### config.mk
export PLATFORM = ihp-sg13g2
export DESIGN_NAME = prom_prog_ctrl
export DESIGN_NICKNAME = d
export VERILOG_FILES = /design/src/rtl/prom_prog_ctrl.sv
export SDC_FILE = /design/constraint.sdc
export NUM_CORES = 1
export LEC_CHECK = 0
export ABC_AREA = 0
export BUFFER_PORTS_ARGS = -buffer_cell sg13g2_buf_4
export CAP_MARGIN = 20
export CORE_AREA = 35 35 108 111
export CTS_BUF_LIST = sg13g2_buf_8
export DETAILED_ROUTE_END_ITERATION = 8
export DIE_AREA = 0 0 143 146
export GPL_TIMING_DRIVEN = 0
export PLACE_DENSITY_LB_ADDON = 0.1
export RECOVER_POWER = 25
export SYNTH_ARGS = -nofsm -noshare
export SYNTH_HDL_FRONTEND = slang
export SYNTH_SLANG_ARGS = --single-unit
### constraint.sdc
create_clock -name clk -period 0.9 [get_ports clk]
set_input_delay 0.135 -clock clk [delete_from_list [all_inputs] [get_ports clk]]
set_output_delay 0.135 -clock clk [all_outputs]
set_load 0.05 [all_outputs]
### src/rtl/prom_prog_ctrl.sv
// Owns the control pins of the 16x8 program memory: CPU pass-through in RUN, byte-stream programming otherwise.
// Zero-latency pass-through in RUN; 2 cycles per byte while programming; in_ready stalls the stream during each write.
module prom_prog_ctrl #(
  parameter int DATA_W = 8,
  parameter int ADDR_W = 4,
  parameter int DEPTH  = 16
) (
  input  logic              clk,
  input  logic              clr,
  input  logic              prog_start,
  input  logic              prog_abort,
  input  logic [DATA_W-1:0] in_data,
  input  logic              in_valid,
  output logic              in_ready,
  input  logic [ADDR_W-1:0] cpu_addr,
  input  logic              cpu_rd_n,
  output logic [ADDR_W-1:0] mem_addr,
  output logic [DATA_W-1:0] mem_data,
  output logic              mem_low_load,
  output logic              mem_low_o_en,
  output logic              busy,
  output logic              done,
  output logic [ADDR_W:0]   wr_count
);

  typedef enum logic [1:0] {
    ST_RUN,
    ST_LOAD,
    ST_WRITE,
    ST_DONE
  } state_t;

  localparam logic [ADDR_W-1:0] LAST_ADDR = ADDR_W'(DEPTH - 1);

  state_t            state;
  state_t            state_nxt;
  logic [ADDR_W-1:0] ptr;
  logic [ADDR_W-1:0] ptr_nxt;
  logic [DATA_W-1:0] data_q;
  logic [ADDR_W:0]   wr_count_q;
  logic [ADDR_W:0]   wr_count_nxt;
  logic              load_en;

  always_ff @(posedge clk) begin
    if (clr) begin
      state      <= ST_RUN;
      ptr        <= '0;
      wr_count_q <= '0;
      data_q     <= '0;
    end else begin
      state      <= state_nxt;
      ptr        <= ptr_nxt;
      wr_count_q <= wr_count_nxt;
      if (load_en) begin
        data_q <= in_data;
      end
    end
  end

  // Outside RUN the controller is the only bus owner: CPU reads are masked.
  always_comb begin
    state_nxt    = state;
    ptr_nxt      = ptr;
    wr_count_nxt = wr_count_q;
    load_en      = 1'b0;
    in_ready     = 1'b0;
    busy         = 1'b1;
    done         = 1'b0;
    mem_low_load = 1'b1;
    mem_low_o_en = 1'b1;
    mem_addr     = ptr;
    case (state)
      ST_RUN: begin
        busy         = 1'b0;
        mem_addr     = cpu_addr;
        mem_low_o_en = cpu_rd_n;
        if (prog_start) begin
          state_nxt    = ST_LOAD;
          ptr_nxt      = '0;
          wr_count_nxt = '0;
        end
      end
      ST_LOAD: begin
        in_ready = ~prog_abort;
        if (prog_abort) begin
          state_nxt = ST_RUN;
        end else if (in_valid) begin
          load_en   = 1'b1;
          state_nxt = ST_WRITE;
        end
      end
      ST_WRITE: begin
        // Abort is deliberately not looked at here so a started write finishes.
        mem_low_load = 1'b0;
        wr_count_nxt = wr_count_q + (ADDR_W + 1)'(1);
        if (ptr == LAST_ADDR) begin
          ptr_nxt   = '0;
          state_nxt = ST_DONE;
        end else begin
          ptr_nxt   = ptr + ADDR_W'(1);
          state_nxt = ST_LOAD;
        end
      end
      ST_DONE: begin
        done      = 1'b1;
        state_nxt = ST_RUN;
      end
      default: begin
        state_nxt = ST_RUN;
      end
    endcase
  end

  assign mem_data = data_q;
  assign wr_count = wr_count_q;

endmodule

# Yosys cells after proc, flatten, opt, wreduce, memory -nomap -nowiden
# Cells that the tools add are included.
dict set report word_totals {
  reg_bits 19
  output_inout_bits 22
}
dict set report classes {
  n_addsub 2
  n_eq_ne 6
  mux 19
  bitwise 1
  n_reduce_logical 4
}
# op count
set ops {}
lappend ops {{two-way mux 4 bit} 3}
lappend ops {{one-hot mux 5 bit (2 select lines)} 1}
lappend ops {{two-way mux 1 bit} 8}
lappend ops {{two-way mux 2 bit} 4}
lappend ops {{one-hot mux 2 bit (4 select lines)} 1}
lappend ops {{one-hot mux 4 bit (2 select lines)} 1}
lappend ops {{adder 5 x 1 -> 5 bit, second input constant} 1}
lappend ops {{two-way mux 5 bit} 1}
lappend ops {{adder 4 x 1 -> 4 bit, second input constant} 1}
lappend ops {{== test 2 bit, second input constant} 2}
lappend ops {{== test 4 bit, second input constant} 1}
lappend ops {{AND reduction 2 bit} 2}
lappend ops {{!= test 3 bit, second input constant} 1}
lappend ops {{== test 2 x 1 -> 1 bit, second input constant} 1}
lappend ops {{zero test 2 bit} 1}
lappend ops {{!= test 2 bit, second input constant} 1}
lappend ops {{nonzero test 2 bit} 1}
lappend ops {{inverter 1 bit} 1}

# Longest topological paths before layout
# Gate-level depths: netlist of run 1.
dict set report depth {
  word_depth 3
  depth_mapped 4
}

# Least setup slack after synthesis of run 1
# Ideal clock, no wire load.
dict set report synth_path {
  path_kind {register -> register}
  startpoint {register wr_count_q[0], in the netlist wr_count[0]}
  endpoint {register wr_count_q[4], in the netlist wr_count[4]}
  t_arrival_ns 0.781
  required_ns 0.782
  setup_slack_ns 0.000
  path_stages_with_launch 4
  path_buffers 0
  period_less_slack_ns 0.900
  path_cell_list {dfrbpq_1 -> and2_1 -> nand4_1 -> mux2_1}
}
dict set report synth_via {
  elab_chain_len 2
}
# item line_no
set synth_lines {}
lappend synth_lines {{start, declared} 40} ;# logic [ADDR_W:0] wr_count_q;
lappend synth_lines {{start signal, assigned} 53} ;# wr_count_q <= wr_count_nxt;
lappend synth_lines {{adder 5 x 1 -> 5 bit} 95} ;# wr_count_nxt = wr_count_q + (ADDR_W + 1)'(1);
lappend synth_lines {{one-hot mux 5 bit (2 select lines)} 72} ;# case (state)
# Every way passes these cells.
# A chain may end at the register's enable or synchronous reset.

# Final worst setup path of run 1
dict set report layout_path {
  startpoint {register state[0]}
  endpoint {output mem_addr[2]}
}
dict set report layout_via {
  elab_chain_len 2
}
# item line_no
set layout_lines {}
lappend layout_lines {{start, declared} 35} ;# state_t state;
lappend layout_lines {{start signal, assigned} 51} ;# state <= state_nxt;
lappend layout_lines {{zero test 2 bit} 72}
lappend layout_lines {{two-way mux 4 bit} 72}
lappend layout_lines {{end, declared} 17} ;# output logic [ADDR_W-1:0] mem_addr,
# Every way passes these cells.

==> out/results.ini, run 1 <==
[placed_design]
place_ws_ps=-251
dp.cells=185
io_buffer_count=39
dp.final_hpwl_um=4240
place_congestion=0.528

[floorplanning]
dieWidth_um=143
core_area_sq_mm=0.00524
taps=0
die-height_um=146
start_util_pct=39.4
pin_count=40
rows=19
dieArea_sq_mm=0.0209

[global_route]
antenna_found_initial=0
grt_overflow=0
grt_pass1_wl_um=8270
grt_util_all_layers_pct=3.63
first_global_vias=1150
grt_max_degree=9

[timing]
tns_ps=-741
rsz0062_at_grt=true
worstMarginPinSlew_ps=235
slew_viol_final=0
setup_viol=20
post-route-period-util_pct=109
hold_viol=0
finalCriticalPeriod_ps=980
skew_ps=1.79
fmaxAchievable_ghz=1.02
drv_fanout=0
setup_ws_ps=-80.3
slew_headroom_pct=90.6

[detailed_routing]
drtIter0Drc=78
wl_per_cell_um=26.7
drt_wl_total_um=5530
drt-vias-per-instance=5.30
drc=0
wl_metal4_um=157
wl_metal3_um=2300
firstDrtPassIters=4
metal2_length_um=3070
ant_nets=0
vias=1098

[setup_path]
worstPathMaxFanout=6
cp-start-kind=flop
r2r-end=mem_data[7]
endpoint_kind=primary output
cp_slowest_cell=dfrbpq_2
worstPathRequired_ps=760
r2r_cells=6
path_class=flop to primary output
worstReg2RegStart=state[0]
cp.arrival_ps=850
cp_common_cell=buf_8
critPathMaxStageDelay_ps=190
r2r_setup_slack_ps=-30
worstPathCellList=buf_8 -> nor2_2 -> buf_8 -> mux2_1 -> buf_8

[hold_path]
hold_path.class=input pin to flop
holdPathEnd=state[1]
hp-start=prog_start
whs_path_depth=3

[cells_and_area]
final_cell_mix=32 x buf_4, 25 x nor2b_1, 19 x buf_1, 19 x tiehi
drive_gt1_share_pct=31.4
area_growth_pct=55.4
mostFrequentLayoutCell=buf_4
instances_no_fill=207
fin_nets=226
diodes=0

[synth]
syn-cell-area_sq_mm=0.00206
synth-simple-area-share_pct=26.5
synth-compound-area-share_pct=8.79
seq_area_frac_synth_pct=45.1
synthCells=121
synth_top_area_share_pct=45.1
synth_comb_area_leader=simple AND/OR/NAND/NOR gates
synth_mux_area_share_pct=13.2
synth_xor_area_share_pct=0
ys_warn_count=1
ys_seq_elements=19
ys_types=25
syn_avg_cell_area_sq_um=17.0
yosysTopAreaCell=dfrbpq_1
synth_area_leaders=dfrbpq_1 45%, mux2_1 13%, nor2b_1 11%

[clocking]
path_clk_slew_ps=30
numCtsBuffers=5
clk_latency_ps=140
htree_levels=2
cts_sinks=19
clock-root-buffer=buf_8
cts_tree=done
holdBufCountCts=0
cts_max_path_buffers=2

[power]
clkPwrFrac_pct=30.2
power_frac_comb_pct=14.8
p_seq_share_pct=55.0
power_switching_uw=379
swShare_pct=17.9
peakVddDrop_uv=17500
p_int_mw=1.74
power_density_mw_per_mm2=661
leakage_nw=156

[flow_run]
maxCapViolations=0

[outcome]
status=complete, but fails checks
violations=setup timing

power by group through the flow:
stage / Clock (mW) / Sequential [mW] / Combinational [mW]
6_report: 0.640 / 1.17 / 0.315
5_1_grt: 0.681 / 1.17 / 0.336
4_1_cts: 0.648 / 1.17 / 0.317
3_5_place_dp: 0 / 1.17 / 0.251
3_3_place_gp: 0 / 1.17 / 0.239
2_1_floorplan: 0 / 1.19 / 0.130
Yosys cell counts:
cell type  instances
a21oi_1            6
tiehi              1
buf_8              3
or4_1              2
buf_1              3
nand2b_1           4
nor2_1             1
inv_2              1
a221oi_1           1
nand4_1            4
a22oi_1            2
and3_1             1
nor2b_2            1
and2_1             4
nor2b_1           26
mux2_1            15
nand2_1            1
dfrbpq_1          19
o21ai_1           10
nand3_1            5
or2_1              1
nand3b_1           3
inv_1              3
buf_2              1
nor2_2             3
cells by family after synthesis:
family	after synthesis
AOI/OAI and AO/OA	19
other	1
and+or+nand+nor	56
muxes	15
buffers and inverters	11
DFF	19
through the flow:
stage | hold slack, ps | total power [mW] | area (sq um) | util [%]
floorplan | 250 | 1.32 | 2190 | -
global placement | 332 | 1.41 | 2760 | 52.7
detailed placement | 341 | 1.42 | 2810 | 53.6
CTS | 193 | 2.13 | 3260 | 62.2
global route | 210 | 2.18 | 3210 | 61.2
finish | 207 | 2.12 | 3210 | 61.2
layer usage:
layer / track usage [%] / up-vias / part of all wire, %
Metal5: 0 / - / 0
Metal4: 0.211 / 0 / 2.8
Metal3: 5.79 / 31 / 42
Metal2: 8.79 / 481 / 56
Metal1: - / 586 / -
repair_timing:
action | in CTS | in global routing
endpoints found under the setup margin | 26 | 28
gates resized for setup | 26 | 7
pin swaps | 11 | 6
setup buffers | 16 | 2
registers in the layout, summed over array words and instances (netlist names):
signal and cells:
mem_data 8, ptr 4, state 2, wr_count 5
critical path: cells and delay by family, from the launching register on:
kind | cells | cell delay [ps]
buffers and inverters | 3 | 270
flip-flops | 1 | 190
multiplexers | 1 | 170
AND/OR/NAND/NOR | 1 | 70
cell type report:
type                    instances  area [sq um]
repair buffers                 62           838
multi-input cells              90          1010
clock inverters                 1          5.44
tie cells                      19           138
fillers                       262          2030
plain buffers                   7           138
inverters                       4          25.4
flip-flops and latches         19           934
clock buffers                   5           118
worst max path at each step:
stage                            from          end  slack, ps  cells past startpoint
after global routing         state[0]  mem_addr[2]       -120                      5
final                        state[0]  mem_addr[2]        -80                      5
after global placement       state[1]  mem_addr[1]        -20                      4
after CTS                    state[0]  mem_addr[2]       -140                      6
after floorplan           wr_count[0]  wr_count[4]        0.5                      3
after detailed placement     state[0]         done       -250                      6
Note: power is estimated with default switching activity, not from simulation.
==> run 2: changes to the inputs <==
==> constraint.sdc (replaced) <==
create_clock -name clk -period 0.9 [get_ports clk]
set_input_delay 0.09 -clock clk [delete_from_list [all_inputs] [get_ports clk]]
set_output_delay 0.09 -clock clk [all_outputs]
set_load 0.05 [all_outputs]
==> out/results.ini, run 2 (synthesized netlist as in run 1, its figures left out) <==
[global_route]
first_global_vias=1118  ; was 1,150
grt_overflow=0  ; unchanged
grt_max_degree=9  ; unchanged
grt_pass1_wl_um=7910  ; was 8270 um
grt_util_all_layers_pct=3.46  ; was 3.63%
antenna_found_initial=0  ; unchanged

[floorplanning]
dieArea_sq_mm=0.0209  ; unchanged
rows=19  ; unchanged
start_util_pct=39.4  ; unchanged
pin_count=40  ; unchanged
taps=0  ; unchanged
dieWidth_um=143  ; unchanged
core_area_sq_mm=0.00524  ; unchanged
die-height_um=146  ; unchanged

[setup_path]
worstPathRequired_ps=810  ; was 760 ps
worstPathMaxFanout=6  ; unchanged
critPathMaxStageDelay_ps=190  ; about the same
cp_slowest_cell=dfrbpq_2  ; unchanged
path_delay_family=buffers and inverters  ; unchanged
endpoint_kind=primary output  ; unchanged
cp_common_cell=buf_8  ; unchanged
cp.arrival_ps=850  ; about the same
worstPathCellList=buf_8 -> nor2_2 -> buf_8 -> mux2_1 -> buf_8  ; unchanged
cp-start-kind=flop  ; unchanged
path_class=flop to primary output  ; unchanged
r2r_setup_slack_ps=0  ; was -30 ps
cp_num_buf_inv=3  ; unchanged

[clocking]
cts_sinks=19  ; unchanged
clock-root-buffer=buf_8  ; unchanged
cts_max_path_buffers=2  ; unchanged
numCtsBuffers=5  ; unchanged
path_clk_slew_ps=30  ; about the same
clk_latency_ps=140  ; about the same
htree_levels=2  ; unchanged
cts_tree=done  ; unchanged

[flow_run]
maxCapViolations=0  ; unchanged

[cells_and_area]
seqCellArea_sq_um=934  ; unchanged
fin_nets=223  ; was 226
final_cell_mix=33 x buf_4, 26 x nor2b_1, 22 x buf_1, 19 x tiehi, 17 x dfrbpq_1  ; was 32 x buf_4, 25 x nor2b_1, 19 x buf_1, 19 x tiehi
mostFrequentLayoutCell=buf_4  ; unchanged
diodes=0  ; unchanged
nFillCells=275  ; was 262
area_growth_pct=49.7  ; was 55.4%
multi_input_area_sq_um=1000  ; was 0.00101 sq mm
fin_area_sq_mm=0.00309  ; was 0.00321 sq mm
drive_gt1_share_pct=27.5  ; was 31.4%
largest_reg_flops=8  ; unchanged

[detailed_routing]
drt-vias-per-instance=5.28  ; was 5.30
drt_wl_total_um=5180  ; was 5530 um
ant_nets=0  ; unchanged
vias=1078  ; was 1,098
drc=0  ; unchanged
wl_per_cell_um=25.4  ; was 26.7 um
firstDrtPassIters=4  ; unchanged
drtIter0Drc=54  ; was 78

[placed_design]
place_congestion=0.528  ; unchanged
dpl_cell_area_sq_mm=0.00281  ; unchanged
io_buffer_count=39  ; unchanged
dp.final_hpwl_um=4240  ; unchanged

[power]
peakVddDrop_uv=9680  ; was 17,500 uV
leakage_nw=159  ; was 156 nW
power_density_mw_per_mm2=674  ; was 661 mW/mm^2

[timing]
drv_fanout=0  ; unchanged
post-route-period-util_pct=104  ; was 109%
hold_viol=0  ; unchanged
setup_ws_ps=-35.3  ; was -80.3 ps
rsz0062_at_grt=true  ; unchanged
fmaxAchievable_ghz=1.07  ; was 1.02 GHz
finalCriticalPeriod_ps=935  ; was 980 ps
skew_ps=1.97  ; was 1.79 ps
slew_headroom_pct=90.9  ; was 90.6%
slew_viol_final=0  ; unchanged
worstMarginPinSlew_ps=229  ; was 235 ps
setup_viol=6  ; was 20
hold_ws_ps=150  ; was 207 ps

[outcome]
violations=setup timing  ; unchanged
status=complete, but fails checks  ; unchanged

[hold_path]
hold_path.class=input pin to flop  ; unchanged

-- run 2: per-layer routing --
metal	vias up	track usage [%]	wire length [um]
Metal5	-	0	0
Metal4	0	0	192
Metal3	29	5.60	2240
Metal2	467	8.52	2740
Metal1	582	-	-
-- run 2: final cells by class --
cell class                 count  area share (%)
buffer                         7            3.29
clock inverter                 1           0.176
multi-input combinational     90            32.4
timing repair buffer          59            24.9
sequential                    19            30.3
clock buffer                   5            3.82
tie                           19            4.47
inverter                       4           0.764
-- run 2: power by group --
part	total (mW)	internal (mW)	switching, mW
Sequential	1.17	1.16	0.00509
Clock	0.637	0.412	0.225
Combinational	0.279	0.143	0.136
-- run 2: worst register-to-register path, stage by stage (launching register included) --
cell and delay (ps):
dfrbpq_2 190, buf_2 80, nor2b_2 140, buf_1 100, inv_2 50, or4_1 180, nand3_1 40
-- run 2: path summary, 6_finish.rpt --
check	from	endpoint	cells after the start
worst min register to register	ptr[3]	ptr[3]	2
worst max register to register	state[1]	wr_count[3]	6
worst max-delay path	state[0]	mem_addr[2]	5
worst min-delay path	prog_start	state[1]	3
-- run 2: per-stage QoR --
step / worst slack, ps / total power [mW] / cells / setup TNS [ps] / util (%)
2_1_floorplan: 0.500 / 1.32 / 139 / 0 / -
3_3_place_gp: 5.22 / 1.41 / 178 / 0 / 52.7
3_5_place_dp: -206 / 1.42 / 185 / -3230 / 53.6
4_1_cts: -99.7 / 2.11 / 203 / -665 / 60.6
5_1_grt: -78.5 / 2.15 / 204 / -723 / 58.9
6_report: -35.3 / 2.08 / 204 / -131 / 58.9
-- run 2: timing repair --
action / in CTS / in global routing
pin swaps: 1 / 3
gates cloned: 0 / 0
resized for setup: 19 / 1
hold buffers: 0 / 0
endpoints found under the setup margin: 26 / 26
setup buffers: 12 / 4
==> run 3: changes to the inputs <==
- CORE_AREA: 35 35 108 111 -> 35 35 99 102
- DIE_AREA: 0 0 143 146 -> 0 0 134 137
==> out/results.ini, run 3 (synthesized netlist as in run 1, its figures left out) <==
[global_route]
grt_pass1_wl_um=8340  ; was 7910 um
antenna_found_initial=0  ; unchanged
grt_max_degree=9  ; unchanged
grt_overflow=0  ; unchanged
grt_util_all_layers_pct=4.15  ; was 3.46%
first_global_vias=1179  ; was 1,118

[timing]
slew_viol_final=0  ; unchanged
worstMarginPinSlew_ps=238  ; was 229 ps
setup_ws_ps=-97.4  ; was -35.3 ps
skew_ps=2.73  ; was 1.97 ps
finalCriticalPeriod_ps=997  ; was 935 ps
fmaxAchievable_ghz=1.00  ; was 1.07 GHz
post-route-period-util_pct=111  ; was 104%
slew_headroom_pct=90.5  ; was 90.9%
hold_ws_ps=163  ; was 150 ps
drv_fanout=0  ; unchanged
rsz0062_at_grt=true  ; unchanged
setup_viol=14  ; was 6
hold_viol=0  ; unchanged

[setup_path]
worstPathRequired_ps=810  ; about the same
path_delay_family=multiplexers  ; was buffers and inverters
endpoint_kind=primary output  ; unchanged
cp_num_buf_inv=2  ; was 3
cp-start-kind=flop  ; unchanged
cp_slowest_cell=mux2_1  ; was dfrbpq_2
cp-startpoint=state[0]  ; unchanged
worstPathMaxFanout=7  ; was 6
path_class=flop to primary output  ; unchanged
worstPathCellList=buf_16 -> nor2_2 -> mux2_1 -> buf_8  ; was buf_8 -> nor2_2 -> buf_8 -> mux2_1 -> buf_8
critPathMaxStageDelay_ps=230  ; was 190 ps
worstReg2RegStart=state[0]  ; was state[1]
cp.arrival_ps=910  ; was 850 ps

[cells_and_area]
diodes=0  ; unchanged
final_cell_mix=30 x buf_4, 25 x nor2b_1, 22 x buf_1, 19 x tiehi, 17 x dfrbpq_1  ; was 33 x buf_4, 26 x nor2b_1, 22 x buf_1, 19 x tiehi, 17 x dfrbpq_1
fin_util_pct=81.9  ; was 58.9%
mostFrequentLayoutCell=buf_4  ; unchanged
largest_reg_flops=8  ; unchanged
fin_nets=225  ; was 223
area_growth_pct=53.2  ; was 49.7%
nFillCells=142  ; was 275
drive_gt1_share_pct=29.1  ; was 27.5%

[placed_design]
place_congestion=0.495  ; was 0.528
dp.final_hpwl_um=4260  ; was 4240 um
io_buffer_count=39  ; unchanged

[flow_run]
maxCapViolations=0  ; unchanged

[clocking]
cts_max_path_buffers=2  ; unchanged
clock-root-buffer=buf_8  ; unchanged
holdBufCountCts=0  ; unchanged
path_clk_slew_ps=30  ; about the same
cts_tree=done  ; unchanged
clk_latency_ps=140  ; about the same
cts_sinks=19  ; unchanged
htree_levels=2  ; unchanged
numCtsBuffers=5  ; unchanged

[detailed_routing]
wl_per_cell_um=27.8  ; was 25.4 um
drt-vias-per-instance=5.53  ; was 5.28
ant_nets=0  ; unchanged
firstDrtPassIters=4  ; unchanged
vias=1140  ; was 1,078
drtIter0Drc=72  ; was 54
drc=0  ; unchanged
drt_wl_total_um=5720  ; was 5180 um

[floorplanning]
pin_count=40  ; unchanged
die-height_um=137  ; was 146 um
rows=16  ; was 19
dieArea_sq_mm=0.0184  ; was 0.0209 sq mm
taps=0  ; unchanged
dieWidth_um=134  ; was 143 um
start_util_pct=53.4  ; was 39.4%
core_area_sq_mm=0.00386  ; was 0.00524 sq mm

[power]
peakVddDrop_uv=5790  ; was 9680 uV
leakage_nw=76.3  ; was 159 nW
power_density_mw_per_mm2=664  ; was 674 mW/mm^2

[hold_path]
hold_path.class=input pin to flop  ; unchanged
hp-start=prog_start  ; unchanged

[outcome]
violations=setup timing  ; unchanged
status=complete, but fails checks  ; unchanged

## run 3: cell count changes in the layout (fill, tap and decap cells not counted), sizes merged
cell  delta
buf      +2
## run 3: final timing paths
path | end | slack [ps] | depth (start not counted)
setup / recovery | mem_addr[0] | -100 | 4
hold / removal | state[1] | 160 | 3
setup reg to reg | wr_count[4] | -60 | 6
hold reg to reg | wr_count[3] | 370 | 2
## run 3: timing repair
| action | 4_1_cts | 5_1_grt |
|---|---|---|
| setup buffers | 11 | 6 |
| endpoints found under the setup margin | 26 | 26 |
| pin swaps | 4 | 3 |
| cloned | 0 | 0 |
| resized for setup | 22 | 7 |
## run 3: layer usage
layer,GRT usage (%),up-vias,share of wire [%],wire [um]
Metal5,0,-,0,0
Metal4,0.0474,0,3.8,218
Metal3,5.80,49,36,2090
Metal2,11.3,503,60,3410
Metal1,-,588,-,-
## run 3: report_power, final
group	internal [mW]	total, mW	switching (mW)
clock	0.412	0.633	0.221
sequential	1.16	1.17	0.00594
combinational	0.155	0.299	0.143
## run 3: worst reg2reg max path: stages (launching register included)
cell	delay (ps)
dfrbpq_2	200
buf_16	80
nor2_2	150
buf_1	140
buf_1	80
a21oi_1	70
mux2_1	120
## run 3: final cells by class
class                           instances  area (sq um)  share of cell area, %
Buffer                                  6          92.5                   2.93
Clock buffer                            5           118                   3.73
Clock inverter                          1          5.44                  0.172
Inverter                                4          25.4                  0.804
Multi-Input combinational cell         90          1000                   31.7
Sequential cell                        19           934                   29.6
Tie cell                               19           138                   4.36
Timing Repair Buffer                   62           844                   26.7
## run 3: stage by stage
| step | std cells | worst slack (ps) | power, mW | cell area (sq um) | TNS (ps) |
|---|---|---|---|---|---|
| after floorplan | 139 | 0.500 | 1.32 | 2190 | 0 |
| after global placement | 178 | 21.4 | 1.41 | 2760 | 0 |
| after detailed placement | 185 | -215 | 1.42 | 2810 | -3200 |
| after CTS | 201 | -139 | 2.10 | 3140 | -845 |
| after global routing | 206 | -124 | 2.15 | 3160 | -1360 |
| final | 206 | -97.4 | 2.10 | 3160 | -703 |
